$ cat src/rtl/mul_issue_ctrl.sv
// rtl/mul_issue_ctrl.sv - RV64M multiply sequencer between the EXU and the shift-add multiplier
// Issues ops with valid/ready, holds the result until consumed, and reuses a one-entry result cache.
module mul_issue_ctrl #(
  parameter int TAG_W    = 5,
  parameter bit CACHE_EN = 1'b1,
  parameter int TIMEOUT  = 80
) (
  input  logic             clk,
  input  logic             rst,
  input  logic             flush,
  input  logic             in_valid,
  output logic             in_ready,
  input  logic [1:0]       in_op,
  input  logic             in_word,
  input  logic [63:0]      in_src1,
  input  logic [63:0]      in_src2,
  input  logic [TAG_W-1:0] in_tag,
  output logic             out_valid,
  input  logic             out_ready,
  output logic [63:0]      out_data,
  output logic [TAG_W-1:0] out_tag,
  output logic             busy,
  output logic             timeout_err,
  output logic             m_valid,
  output logic             m_mulw,
  output logic [1:0]       m_signed,
  output logic [63:0]      m_multiplicand,
  output logic [63:0]      m_multiplier,
  input  logic             m_ready,
  input  logic             m_out_valid,
  input  logic [63:0]      m_result_hi,
  input  logic [63:0]      m_result_lo
);

  typedef enum logic [2:0] {
    S_IDLE, S_ISSUE, S_WAIT, S_DRAIN, S_DONE
  } state_t;

  localparam int CNT_W = $clog2(TIMEOUT + 1);

  state_t             state, state_next;
  logic [1:0]         op_q;
  logic               word_q;
  logic [63:0]        src1_q, src2_q;
  logic [TAG_W-1:0]   tag_q;
  logic [1:0]         sgn_q;
  logic [63:0]        data_q;
  logic [CNT_W-1:0]   cnt_q;
  logic               err_q;

  logic               c_valid;
  logic [63:0]        c_src1, c_src2, c_hi, c_lo;
  logic [1:0]         c_sgn;

  logic [1:0]         in_sgn;
  logic               hit;
  logic               accept;

  function automatic logic [1:0] sgn_of(input logic word, input logic [1:0] op);
    if (word) return 2'b11;
    case (op)
      2'b10:   return 2'b10;
      2'b11:   return 2'b00;
      default: return 2'b11;
    endcase
  endfunction

  function automatic logic [63:0] select(input logic word, input logic [1:0] op,
                                         input logic [63:0] hi, input logic [63:0] lo);
    if (word) return {{32{lo[31]}}, lo[31:0]};
    if (op == 2'b00) return lo;
    return hi;
  endfunction

  assign in_sgn = sgn_of(in_word, in_op);
  assign accept = (state == S_IDLE) && in_valid && !flush;

  // The low product word is the same for every signedness, so MUL may reuse any entry.
  assign hit = CACHE_EN && c_valid && !in_word &&
               (in_src1 == c_src1) && (in_src2 == c_src2) &&
               ((in_op == 2'b00) || (in_sgn == c_sgn));

  always_comb begin
    state_next = state;
    in_ready   = 1'b0;
    m_valid    = 1'b0;
    out_valid  = 1'b0;
    busy       = (state != S_IDLE);
    case (state)
      S_IDLE: begin
        in_ready = 1'b1;
        if (accept) state_next = hit ? S_DONE : S_ISSUE;
      end
      S_ISSUE: begin
        m_valid = !flush;
        if (flush)        state_next = S_IDLE;
        else if (m_ready) state_next = S_WAIT;
      end
      S_WAIT: begin
        if (m_out_valid) state_next = flush ? S_IDLE : S_DONE;
        else if (flush)  state_next = S_DRAIN;
      end
      S_DRAIN: begin
        if (m_out_valid) state_next = S_IDLE;
      end
      S_DONE: begin
        out_valid = !flush;
        if (flush || out_ready) state_next = S_IDLE;
      end
      default: state_next = S_IDLE;
    endcase
  end

  always_ff @(posedge clk) begin
    if (rst) begin
      state   <= S_IDLE;
      op_q    <= 2'b00;
      word_q  <= 1'b0;
      src1_q  <= '0;
      src2_q  <= '0;
      tag_q   <= '0;
      sgn_q   <= 2'b00;
      data_q  <= '0;
      cnt_q   <= '0;
      err_q   <= 1'b0;
      c_valid <= 1'b0;
      c_src1  <= '0;
      c_src2  <= '0;
      c_hi    <= '0;
      c_lo    <= '0;
      c_sgn   <= 2'b00;
    end else begin
      state <= state_next;

      if (accept) begin
        op_q   <= in_op;
        word_q <= in_word;
        src1_q <= in_src1;
        src2_q <= in_src2;
        tag_q  <= in_tag;
        sgn_q  <= in_sgn;
        if (hit) data_q <= select(1'b0, in_op, c_hi, c_lo);
      end

      if (state == S_WAIT) begin
        if (cnt_q != CNT_W'(TIMEOUT)) cnt_q <= cnt_q + 1'b1;
        if (cnt_q >= CNT_W'(TIMEOUT - 1)) err_q <= 1'b1;
      end else begin
        cnt_q <= '0;
      end

      if ((state == S_WAIT) && m_out_valid && !flush) begin
        data_q <= select(word_q, op_q, m_result_hi, m_result_lo);
        if (!word_q) begin
          c_valid <= 1'b1;
          c_src1  <= src1_q;
          c_src2  <= src2_q;
          c_sgn   <= sgn_q;
          c_hi    <= m_result_hi;
          c_lo    <= m_result_lo;
        end
      end

      if (state == S_DRAIN) c_valid <= 1'b0;
    end
  end

  assign out_data       = data_q;
  assign out_tag        = tag_q;
  assign timeout_err    = err_q;
  assign m_mulw         = word_q;
  assign m_signed       = sgn_q;
  assign m_multiplicand = src1_q;
  assign m_multiplier   = src2_q;

endmodule

$ cat config.mk
export PLATFORM = asap7
export DESIGN_NAME = mul_issue_ctrl
export DESIGN_NICKNAME = d
export VERILOG_FILES = /design/src/rtl/mul_issue_ctrl.sv
export SDC_FILE = /design/constraint.sdc
export NUM_CORES = 1
export LEC_CHECK = 0
export BUFFER_PORTS_ARGS = -buffer_cell BUFx2_ASAP7_75t_R
export CORE_ASPECT_RATIO = 1.1
export CORE_UTILIZATION = 40
export CORNER = TC
export CTS_CLUSTER_DIAMETER = 25
export DETAILED_ROUTE_END_ITERATION = 10
export PLACE_DENSITY = 0.67
export SLEW_MARGIN = 20
export SYNTH_ARGS = -nofsm -noshare
export SYNTH_HDL_FRONTEND = slang
export SYNTH_SLANG_ARGS = --single-unit
$ cat constraint.sdc
# times in ps, capacitances in fF
create_clock -name clk -period 430 [get_ports clk]
set_input_delay 64.5 -clock clk [delete_from_list [all_inputs] [get_ports clk]]
set_output_delay 64.5 -clock clk [all_outputs]
set_load 2 [all_outputs]
# --- Word-level counts from Yosys, hierarchy flattened ---
# Index checks and enable logic that the tools add are counted.
totals:
  register_bits: 472
  input_bits: 271
  output_inout_bits: 205
  elab_cells: 96
classes:
  n_addsub: 1
  magnitude_cmp: 1
  eq_ne: 15
  mux: 37
  bitwise: 2
  n_reduce_logical: 24
op_table:
  columns: ["operator", "count"]
  rows:
  - ["$mux W64", 9]
  - ["$eq A64 B64 Y1", 2]
  - ["$mux W3", 9]
  - ["$mux W1", 15]
  - ["$pmux W3 S5", 1]
  - ["$logic_and A1 B1 Y1", 8]
  - ["$add A7 B1 Y7 const B", 1]
  - ["$ge A7 B7 Y1 const B", 1]
  - ["$ne A7 B7 Y1 const B", 1]
  - ["$eq A3 B2 Y1 const B", 2]
  - ["$ne A2 B2 Y1 const B", 3]
  - ["$ne A3 B3 Y1 const B", 2]
  - ["$reduce_and A2 Y1", 3]
  - ["$reduce_and A5 Y1", 1]
  - ["$eq A2 B2 Y1 const B", 2]
  - ["$logic_not A2 Y1", 2]
  - ["$mux W2", 2]
  - ["$pmux W2 S2", 1]
  - ["$reduce_bool A2 Y1", 2]
  - ["$reduce_or A2 Y1", 2]
  - ["$eq A3 B1 Y1 const B", 1]
  - ["$eq A3 B3 Y1 const B", 1]
  - ["$logic_not A3 Y1", 1]
  - ["$reduce_bool A3 Y1", 1]
  - ["other kinds (4)", 7]

# --- Longest topological paths before layout ---
# Gate-level depths: netlist of the first run.
logic_depth:
  ltp_word: 13
  ltp_mapped: 9
  mapped_depth_nobuf: 7

# --- Worst setup path before layout of the first run ---
# Ideal clock, no wire load.
synth_timing:
  path_kind: "input to register"
  startpoint: "in in_src1[1]"
  endpoint: "reg data_q[23] (netlist: out_data[23])"
  setup_time_ps: 20.0
  arrival_ps: 366.4
  t_required_ps: 410.0
  slack_ps: 43.6
  stages: 8
  path_buffers: 1
  cell_sequence: "AO22x1 -> OR5x1 -> OR4x1 -> OR5x1 -> OR5x2 -> OAI21x1 -> BUFx3 -> AO21x1"
synth_via:
  elab_chain_len: 6
synth_rtl:
  columns: ["item", "line_no", "source"]
  rows:
  - ["start: declaration", "15", "input logic [63:0] in_src1,"]
  - ["$eq A64 B64 Y1", "80", "(in_src1 == c_src1) && (in_src2 == c_src2) &&"]
  - ["$logic_and A1 B1 Y1", "79", "assign hit = CACHE_EN && c_valid && !in_word &&"]
  - ["$logic_and A1 B1 Y1 (2 in series)", "80", null]
  - ["$reduce_bool A2 Y1 (no line)", null, null]
  - ["$reduce_and A2 Y1 (no line)", null, null]
  - ["end signal: assignment", "142", "if (hit) data_q <= select(1'b0, in_op, c_hi, c_lo);"]
  - ["end signal: assignment", "153", "data_q <= select(word_q, op_q, m_result_hi, m_result_lo);"]
  - ["end: declaration", "47", "logic [63:0] data_q;"]
# No other way between the ends.
# A chain may end at the register's enable or synchronous reset.

# --- Final worst setup path of the first run ---
layout_timing:
  startpoint: "reg c_src2[62]"
  endpoint: "reg data_q[51] (netlist: out_data[51])"
layout_via:
  elab_chain_len: 5
layout_rtl:
  columns: ["item", "line_no", "source"]
  rows:
  - ["start: declaration", "52", "logic [63:0] c_src1, c_src2, c_hi, c_lo;"]
  - ["start signal: assignment", "157", "c_src2 <= src2_q;"]
  - ["$eq A64 B64 Y1", "80", null]
  - ["$logic_and A1 B1 Y1 (2 in series)", "80", null]
  - ["$reduce_bool A2 Y1 (no line)", null, null]
  - ["$reduce_and A2 Y1 (no line)", null, null]
# No other way between the ends.

==> results of run 1 <==
final cells by class:
| type | count | area (µm²) | area share (%) |
|---|---|---|---|
| clock buffer | 38 | 10.1 | 2.59 |
| clock inverter | 8 | 1.49 | 0.382 |
| inverter | 288 | 12.6 | 3.25 |
| multi-input combinational | 1581 | 167 | 42.9 |
| sequential | 472 | 138 | 35.3 |
| tap | 281 | 8.19 | 2.10 |
| timing repair buffer | 672 | 52.3 | 13.4 |
per-stage QoR:
step	instance area, µm²	util [%]	instances
2_1_floorplan	334	-	2561
3_3_place_gp	368	44.2	3159
3_5_place_dp	368	44.2	3159
4_1_cts	388	46.6	3329
5_1_grt	389	46.8	3340
6_report	389	46.8	3340
state kept, by name (all words and copies together) (netlist names), 3 cells and up:
| signal | cells |
|---|---|
| c_lo | 64 |
| c_hi | 64 |
| out_tag | 5 |
| m_multiplier | 64 |
| state | 3 |
| c_src2 | 64 |
| cnt_q | 7 |
| c_src1 | 64 |
| m_multiplicand | 64 |
| out_data | 64 |
power breakdown:
| part | switching, W | internal (W) | total [W] | leakage [nW] |
|---|---|---|---|---|
| combinational | 0.000481 | 0.000403 | 0.000884 | 259 |
| sequential | 0.0000492 | 0.00149 | 0.00154 | 104 |
| clock | 0.000480 | 0.000502 | 0.000983 | 16.7 |
| total | 0.00101 | 0.00239 | 0.00340 | 379 |
critical path, stage by stage, from the launching register on:
cell and delay, ps:
DFFHQNx1 61, XNOR2x2 41, OR4x1 46, OR5x1 41
OR4x1 37, OR5x2 69, BUFx16f 35, OA211x2 40
AO21x2 26
cell families (layout without fill, tap and decap cells):
group	count (synthesis)	count (layout)	synth area share, %
buffers and inverters	508	1006	8.87
AOI/OAI and AO/OA	789	789	27.3
DFF	472	472	41.2
and+or+nand+nor	714	714	19.0
xor gates and xnor gates	78	78	3.75
cell usage in the layout (no fill, tap or decap), drive strengths merged, types with 3 or more instances in the layout:
| cell | n |
|---|---|
| OAI21 | 3 |
| OA211 | 493 |
| AND4 | 4 |
| XNOR2 | 77 |
| OR3 | 10 |
| AO22 | 10 |
| AOI211 | 35 |
| AO221 | 42 |
| OA21 | 5 |
| AND3 | 40 |
| NOR2 | 84 |
| OAI22 | 18 |
| INV | 293 |
| AO21 | 181 |
| NAND2 | 330 |
| AND2 | 72 |
| BUF | 710 |
| DFFHQN | 472 |
| OR2 | 133 |
| OR4 | 29 |
| CKINVDC | 3 |
| OR5 | 10 |
path summary, 6_finish.rpt:
check / startpoint / end / slack [ps] / depth (start not counted)
setup / recovery: c_src2[62] / out_data[51] / 4 / 8
hold / removal: m_result_lo[36] / c_lo[36] / 13 / 3
setup reg to reg: c_src2[62] / out_data[51] / 4 / 8
hold reg to reg: timeout_err / timeout_err / 54 / 1
timing repair:
action / 4_1_cts / 5_1_grt
pin swaps: 0 / 5
endpoints found under the setup margin: 33 / 43
hold buffers: 124 / 5
gates resized for setup: 2 / 1
endpoints found under the hold margin: 124 / 5
cloned: 0 / 1
setup buffers: 0 / 5
layer usage:
| layer | up-vias | wire (µm) | global-route usage (%) |
|---|---|---|---|
| M1 | 9729 | - | - |
| M2 | 14315 | 3400 | 25.9 |
| M3 | 1953 | 4590 | 23.4 |
| M4 | 286 | 1250 | 4.49 |
| M5 | 6 | 401 | 2.99 |
| M6 | 0 | 18 | 0 |
| M7 | - | 0 | 0 |
==> qor.yml, run 1 <==
synth:
  synthFlopType: "DFFHQNx1"
  synth_warnings: 1
  synthTopCellsByCount: "493 x OA211x2, 472 x DFFHQNx1, 330 x NAND2x1, 288 x INVx1, 209 x BUFx2"
  synth.cell_area_um2: 334
  synth_top_area_cell: "DFFHQNx1"
  ys_ff_latch: 472
  synthArstFlopShare_pct: 0
  ys_seq_area_share_pct: 41.2
  synth_top_area_share_pct: 41.2
  synth.most_common_cell: "OA211x2"
  syn_area_per_cell_um2: 0.131
  yosys-top-cells-area: "DFFHQNx1 41%, OA211x2 17%, NAND2x1 8.6%, BUFx2 4.6%, INVx1 3.8%"
  synthDistinctLibCells: 31
  syn-num-nets: 2832
  synth_cells: 2561
place:
  post-place-ws_ps: -15.1
  place.gp.congestion: 0.593
  io_buffers: 475
  hpwlAfterDp_um: 6870
timing:
  layout_setup_ws_ps: 4.16
  worst_slew_pin_slew_ps: 202
  hold_violations: 0
  finClkSkew_ps: 12.0
  setup_violations: 0
  slew_violations: 0
  rsz0062_at_grt: "true"
  max_freq_mhz: 2350
  slew-limit-headroom_pct: 36.9
  min_period_over_period_pct: 99.0
  whs_ps: 13.0
  min_period_ps: 426
  fin_setup_tns_ps: 0
detailed_routing:
  drt_iter0_drc: 709
  drc: 0
  wl_per_cell_um: 2.89
  drt_first_pass_iters: 4
  vias: 26289
  drtAntennaViolNets: 0
  finalWirelength_um: 9660
  vias_per_cell: 7.87
clocking:
  clk_path_buf_depth: 3
  cts_max_level: 1
  clock-sinks: 472
  clkSlewWorstSetupHoldPaths_ps: 21
  clk_latency_ps: 102
  cts_tree: "built"
  cts-buffers-inserted: 27
  cts_root_buf: "BUFx8"
die:
  dieWidth_um: 29.6
  io_pins: 476
  die_height_um: 32.3
  core-area_um2: 833
  start_util_pct: 40.2
  rows: 112
  fp.dieArea_um2: 956
critical_path:
  required_ps: 518
  path_class: "reg2reg"
  end_kind: "flop"
  cp_max_fo: 33
  crit_arrival_ps: 513
  startpoint_type: "flop"
cells_and_area:
  syn_to_final_growth_pct: 16.5
  drive_gt1_share_pct: 50.3
  num-fill-cells: 3917
  antenna_cells: 0
  final_nets: 3313
power:
  fin_total_pwr_w: 0.00340
  power_density_nw_per_um2: 8740
  leakagePower_nw: 379
  ir_drop_uv: 3260
hold_path:
  hold_class: "in2reg"
global_routing:
  grt_pass1_wl_um: 13900
  grt_max_degree: 156
  grt.total_usage_pct: 11.6
  grt_pass1_vias: 23955
  grt_remaining_overflow: 0
status:
  outcome: "finished clean"
job:
  drv_cap: 0
(Power assumes the default switching activity.)
==> inputs of run 2 (changes only) <==
--- a/config.mk
+++ b/config.mk
@@ -11,8 +11,7 @@
 export CORNER = TC
 export CTS_CLUSTER_DIAMETER = 25
 export DETAILED_ROUTE_END_ITERATION = 10
-export PLACE_DENSITY = 0.67
-export SLEW_MARGIN = 20
+export GPL_TIMING_DRIVEN = 0
 export SYNTH_ARGS = -nofsm -noshare
 export SYNTH_HDL_FRONTEND = slang
 export SYNTH_SLANG_ARGS = --single-unit
==> run 2 against run 1 <==
  * The flow now finishes with violations (negative setup slack)
  * Sequential share of layout area down 0.99 points
  * Clock skew increased by 0.70 ps
  * Setup slack got worse by 19 ps
  * Clock-buffer cell count up 4
  * Cell count up 4.9%
  * Final area increased by 2.9%
  * Non-clock buffer count up 162
  * Largest cell class unchanged
==> qor.yml, run 2 (synthesis results as in run 1) <==
status:
  outcome: "finished, violations left"  # was finished clean
  violations: "negative setup slack"
timing:
  min_period_over_period_pct: 103  # was 99.0%
  slew_violations: 0  # unchanged
  whs_ps: 4.26  # was 13.0 ps
  setup_violations: 63  # was 0
  fin_setup_tns_ps: -677  # was 0 ps
  hold_violations: 0  # unchanged
  finClkSkew_ps: 12.7  # was 12.0 ps
  max_freq_mhz: 2250  # was 2350 MHz
  rsz0062_at_grt: "true"  # unchanged
  slew-limit-headroom_pct: 70.5  # was 36.9%
  worst_slew_pin_slew_ps: 94.4  # was 202 ps
  layout_setup_ws_ps: -14.4  # was 4.16 ps
  min_period_ps: 444  # was 426 ps
die:
  rows: 112  # unchanged
  io_pins: 476  # unchanged
  die_height_um: 32.3  # unchanged
  fp.dieArea_um2: 956  # unchanged
  dieWidth_um: 29.6  # unchanged
  core-area_um2: 833  # unchanged
  start_util_pct: 40.2  # unchanged
cells_and_area:
  seq_area_um2: 138  # about the same
  multi_input_area_um2: 167  # about the same
  syn_to_final_growth_pct: 19.8  # was 16.5%
  stdcell_count: 3504  # was 3340
  final_nets: 3475  # was 3313
  num-fill-cells: 4355  # was 3917
  antenna_cells: 0  # unchanged
  final_cell_mix: "813 x BUFx2, 493 x OA211x2, 472 x DFFHQNx1"  # was 605 x BUFx2, 493 x OA211x2, 471 x DFFHQNx1
  final_common_cell: "BUFx2"  # unchanged
  drive_gt1_share_pct: 52.8  # was 50.3%
  utilization_pct: 48.1  # was 46.8%
power:
  power_density_nw_per_um2: 8750  # was 8740 nW/µm²
  ir_drop_uv: 4110  # was 3260 µV
  fin_total_pwr_w: 0.00350  # was 0.00340 W
  p_seq_share_pct: 43.8  # was 45.1%
  p_int_w: 0.00247  # was 0.00239 W
  switching_share_pct: 29.4  # was 29.7%
  clockPowerShare_pct: 29.9  # was 28.9%
  pwr-share-comb_pct: 26.3  # was 26.0%
  leakagePower_nw: 394  # was 379 nW
  power.switching_w: 0.00103  # was 0.00101 W
clocking:
  cts_tree: "built"  # unchanged
  cts_max_level: 1  # unchanged
  clk_path_buf_depth: 3  # unchanged
  clock-sinks: 472  # unchanged
  clkSlewWorstSetupHoldPaths_ps: 23  # was 21 ps
  cts_root_buf: "BUFx8"  # unchanged
  cts-buffers-inserted: 27  # unchanged
  clk_latency_ps: 102  # about the same
critical_path:
  endpoint: "state[2]"  # was out_data[51]
  critPathLaunch: "c_src2[16]"  # was c_src2[62]
  end_kind: "flop"  # unchanged
  crit_arrival_ps: 525  # was 513 ps
  cp_cell_sequence: "XNOR2x2, OR4x1, OR5x1, OR4x1, OR5x2, BUFx12f, BUFx6f, OA211x2, AOI211x1"  # was XNOR2x2, OR4x1, OR5x1, OR4x1, OR5x2, BUFx16f, OA211x2, AO21x2
  crit_path_frequent_cell: "OR4x1"  # unchanged
  path_class: "reg2reg"  # unchanged
  reg2reg_to: "state[2]"  # was out_data[51]
  crit_path_max_incr_delay_ps: 70  # was 69 ps
  startpoint_type: "flop"  # unchanged
  r2r_slack_ps: -14  # was 4 ps
  required_ps: 511  # was 518 ps
  cp_slowest_cell: "OR5x2"  # unchanged
  rr_startpoint: "c_src2[16]"  # was c_src2[62]
  cp_max_fo: 5  # was 33
  reg2reg_depth: 9  # was 8
hold_path:
  hold_class: "in2reg"  # unchanged
  min_delay_path_depth: 2  # was 3
global_routing:
  grt_max_degree: 25  # was 156
  grt_pass1_wl_um: 15300  # was 13900 µm
  grt.total_usage_pct: 13.2  # was 11.6%
  grt_remaining_overflow: 0  # unchanged
  grt_pass1_vias: 24892  # was 23955
detailed_routing:
  wl_per_cell_um: 3.09  # was 2.89 µm
  drtAntennaViolNets: 0  # unchanged
  drc: 0  # unchanged
  drt_iter0_drc: 644  # was 709
  vias: 26957  # was 26289
  drt_first_pass_iters: 6  # was 4
  vias_per_cell: 7.69  # was 7.87
  finalWirelength_um: 10800  # was 9660 µm
place:
  placed_cells: 3316  # was 3159
  place.gp.congestion: 0.661  # was 0.593
  hpwlAfterDp_um: 8620  # was 6870 µm
  io_buffers: 474  # was 475
job:
  drv_cap: 0  # unchanged
## run 2: cell type report
cell class	count	share of cell area [%]
clock inverter	6	0.255
tap	281	2.05
buffer	220	4.36
clock buffer	42	2.85
multi-input combinational	1581	41.7
timing repair buffer	614	11.3
inverter	288	3.14
sequential	472	34.4
## run 2: through the flow
stage | area, µm² | worst slack (ps)
2_1_floorplan | 334 | 43.6
3_3_place_gp | 377 | -75.4
3_5_place_dp | 377 | -75.0
4_1_cts | 400 | -20.3
5_1_grt | 401 | -25.4
6_report | 401 | -14.4
## run 2: power groups by stage
stage | Sequential (W) | Combinational [W] | Clock [W]
2_1_floorplan | 0.00158 | 0.000619 | 0
3_3_place_gp | 0.00158 | 0.000890 | 0
3_5_place_dp | 0.00158 | 0.000897 | 0
4_1_cts | 0.00154 | 0.000921 | 0.00105
5_1_grt | 0.00154 | 0.000963 | 0.00109
6_report | 0.00153 | 0.000922 | 0.00105
## run 2: timing repair
item                       CTS  global route
pin swaps                    7             4
resized for setup           18             2
hold buffers               123             4
setup endpoints to repair   66           162
setup buffers                7             3
cloned                       2             1
hold endpoints to repair   123             4
## run 2: critical path: cells and delay by family, from the launching register on
kind	cells	cell delay, ps
DFF	1	59
AOI/OAI and AO/OA	2	48
xor gates and xnor gates	1	40
and+or+nand+nor	4	213
buffers and inverters	2	53
## run 2: routing by layer
metal	vias up	wire (µm)	track usage (%)
M1	10056	-	-
M2	14818	3890	28.4
M3	1793	5360	28.2
M4	284	1230	4.59
M5	6	348	2.54
M6	0	6	0
M7	-	0	0
## run 2: worst min path at each step
stage / slack (ps) / from / end
6_report: 4 / m_result_hi[55] / c_hi[55]
2_1_floorplan: 52 / timeout_err / timeout_err
5_1_grt: 0.3 / m_result_hi[55] / c_hi[55]
3_5_place_dp: 58 / timeout_err / timeout_err
3_3_place_gp: 58 / m_signed[1] / m_signed[1]
4_1_cts: 0.06 / m_result_lo[55] / c_lo[55]
==> inputs of run 3 (changes only) <==
--- a/config.mk
+++ b/config.mk
@@ -12,6 +12,8 @@
 export CTS_CLUSTER_DIAMETER = 25
 export DETAILED_ROUTE_END_ITERATION = 10
 export GPL_TIMING_DRIVEN = 0
+export HOLD_SLACK_MARGIN = 5.0
+export SETUP_SLACK_MARGIN = 40.0
 export SYNTH_ARGS = -nofsm -noshare
 export SYNTH_HDL_FRONTEND = slang
 export SYNTH_SLANG_ARGS = --single-unit
==> run 3 against run 2 <==
  * The run still ends with negative setup slack unresolved
  * Cell count hardly changed
  * Largest power group unchanged
  * Non-clock buffer count rose by 3
  * Final area is 0.14% higher
  * Sequential share of layout area is essentially flat
  * Critical endpoint is now out_data[48]
  * Clock-buffer cell count is the same
==> qor.yml, run 3 (synthesis results as in run 1) <==
power:
  leakagePower_nw: 396  # was 394 nW
  power_density_nw_per_um2: 8740  # was 8750 nW/µm²
  p_seq_share_pct: 43.8  # about the same
  clockPowerShare_pct: 29.9  # about the same
  ir_drop_uv: 4100  # was 4110 µV
  p_int_w: 0.00248  # was 0.00247 W
  power.switching_w: 0.00103  # about the same
  pwr-share-comb_pct: 26.3  # about the same
  switching_share_pct: 29.4  # about the same
clocking:
  clock-sinks: 472  # unchanged
  cts-buffers-inserted: 27  # unchanged
  cts_root_buf: "BUFx8"  # unchanged
  clkSlewWorstSetupHoldPaths_ps: 18  # was 23 ps
  cts_tree: "built"  # unchanged
  cts_max_level: 1  # unchanged
  clk_path_buf_depth: 3  # unchanged
  clk_latency_ps: 102  # about the same
timing:
  max_freq_mhz: 2240  # was 2250 MHz
  slew-limit-headroom_pct: 70.6  # was 70.5%
  hold_violations: 0  # unchanged
  setup_violations: 63  # unchanged
  min_period_ps: 446  # was 444 ps
  slew_violations: 0  # unchanged
  layout_setup_ws_ps: -15.7  # was -14.4 ps
  min_period_over_period_pct: 104  # was 103%
  rsz0062_at_grt: "true"  # unchanged
  finClkSkew_ps: 13.1  # was 12.7 ps
  worst_slew_pin_slew_ps: 94.2  # was 94.4 ps
place:
  io_buffers: 474  # unchanged
  post-place-ws_ps: -75.0  # unchanged
  hpwlAfterDp_um: 8620  # unchanged
  placed_cells: 3316  # unchanged
  place.gp.congestion: 0.661  # unchanged
status:
  outcome: "finished, violations left"  # unchanged
  violations: "negative setup slack"  # unchanged
detailed_routing:
  drc: 0  # unchanged
  drt_first_pass_iters: 6  # unchanged
  drtAntennaViolNets: 0  # unchanged
  vias_per_cell: 7.69  # about the same
  finalWirelength_um: 10800  # about the same
  drt_iter0_drc: 607  # was 644
  vias: 26977  # was 26957
  wl_per_cell_um: 3.09  # about the same
global_routing:
  grt_pass1_wl_um: 15300  # about the same
  grt_remaining_overflow: 0  # unchanged
  grt_pass1_vias: 24971  # was 24892
  grt.total_usage_pct: 13.2  # about the same
  grt_max_degree: 25  # unchanged
cells_and_area:
  stdcell_count: 3507  # was 3504
  syn_to_final_growth_pct: 20.0  # was 19.8%
  drive_gt1_share_pct: 52.9  # was 52.8%
  final_cell_mix: "796 x BUFx2, 493 x OA211x2, 471 x DFFHQNx1"  # was 813 x BUFx2, 493 x OA211x2, 472 x DFFHQNx1
  final_nets: 3478  # was 3475
  multi_input_area_um2: 167  # unchanged
  num-fill-cells: 4344  # was 4355
  antenna_cells: 0  # unchanged
  final_common_cell: "BUFx2"  # unchanged
  seq_area_um2: 138  # about the same
die:
  dieWidth_um: 29.6  # unchanged
  start_util_pct: 40.2  # unchanged
  die_height_um: 32.3  # unchanged
  fp.dieArea_um2: 956  # unchanged
  io_pins: 476  # unchanged
  rows: 112  # unchanged
  core-area_um2: 833  # unchanged
critical_path:
  required_ps: 520  # was 511 ps
  cp_max_fo: 10  # was 5
  crit_arrival_ps: 536  # was 525 ps
  path_class: "reg2reg"  # unchanged
  end_kind: "flop"  # unchanged
  startpoint_type: "flop"  # unchanged
job:
  drv_cap: 0  # unchanged
hold_path:
  hold_class: "in2reg"  # unchanged
==> run 3: cell count changes in the layout (fill, tap and decap cells not counted), sizes merged <==
cell	delta
BUF	+3
==> run 3: repair_timing <==
action / in CTS / in global routing
cloned: 2 / 1
pin swaps: 7 / 5
hold buffers: 129 / 1
endpoints found under the setup margin: 301 / 264
setup buffers: 7 / 3
endpoints found under the hold margin: 129 / 1
resized for setup: 29 / 13
==> run 3: layer usage <==
layer	vias to the layer above	wire length, µm	track usage, %
M1	10062	-	-
M2	14777	3890	28.4
M3	1830	5350	28.2
M4	298	1220	4.66
M5	10	360	2.73
M6	0	20	0
M7	-	0	0
==> run 3: worst max-delay path: stages (launching register included) <==
cell and delay, ps:
DFFHQNx1 60, XNOR2x2 44, OR4x1 51, OR5x1 54, OR4x1 37, OR5x2 70
BUFx12f 31, BUFx12f 21, OA211x2 31, AO21x2 25
==> run 3: area by class of cell <==
| class | instances | area share [%] |
|---|---|---|
| Clock buffer | 42 | 2.85 |
| Clock inverter | 6 | 0.254 |
| Timing Repair Buffer | 617 | 11.3 |
| Buffer | 220 | 4.43 |
| Sequential cell | 472 | 34.3 |
| Tap cell | 281 | 2.04 |
| Multi-Input combinational cell | 1581 | 41.7 |
| Inverter | 288 | 3.14 |
==> run 3: per-stage QoR <==
step	TNS [ps]	util (%)	hold slack, ps	total power, W	instance area (µm²)
2_1_floorplan	0	-	51.9	0.00220	334
3_5_place_dp	-4601	45.3	58.3	0.00248	377
3_3_place_gp	-4667	45.3	58.0	0.00247	377
6_report	-746	48.2	10.7	0.00351	401
4_1_cts	-1035	48.1	5.25	0.00351	401
5_1_grt	-1395	48.2	5.14	0.00359	401
==> run 3: worst paths after layout <==
check | start | endpoint | slack, ps | depth (start not counted)
worst min register to register | timeout_err | timeout_err | 56 | 1
worst max register to register | c_src2[62] | out_data[48] | -16 | 9
worst max-delay path | c_src2[62] | out_data[48] | -16 | 9
worst min-delay path | in_op[1] | op_q[1] | 11 | 2
==> run 3: power groups by stage <==
stage | registers (W) | logic, W | clock network, W
after floorplan | 0.00158 | 0.000619 | 0
after global placement | 0.00158 | 0.000890 | 0
after detailed placement | 0.00158 | 0.000897 | 0
after CTS | 0.00154 | 0.000923 | 0.00105
after global routing | 0.00154 | 0.000965 | 0.00109
final | 0.00153 | 0.000923 | 0.00105
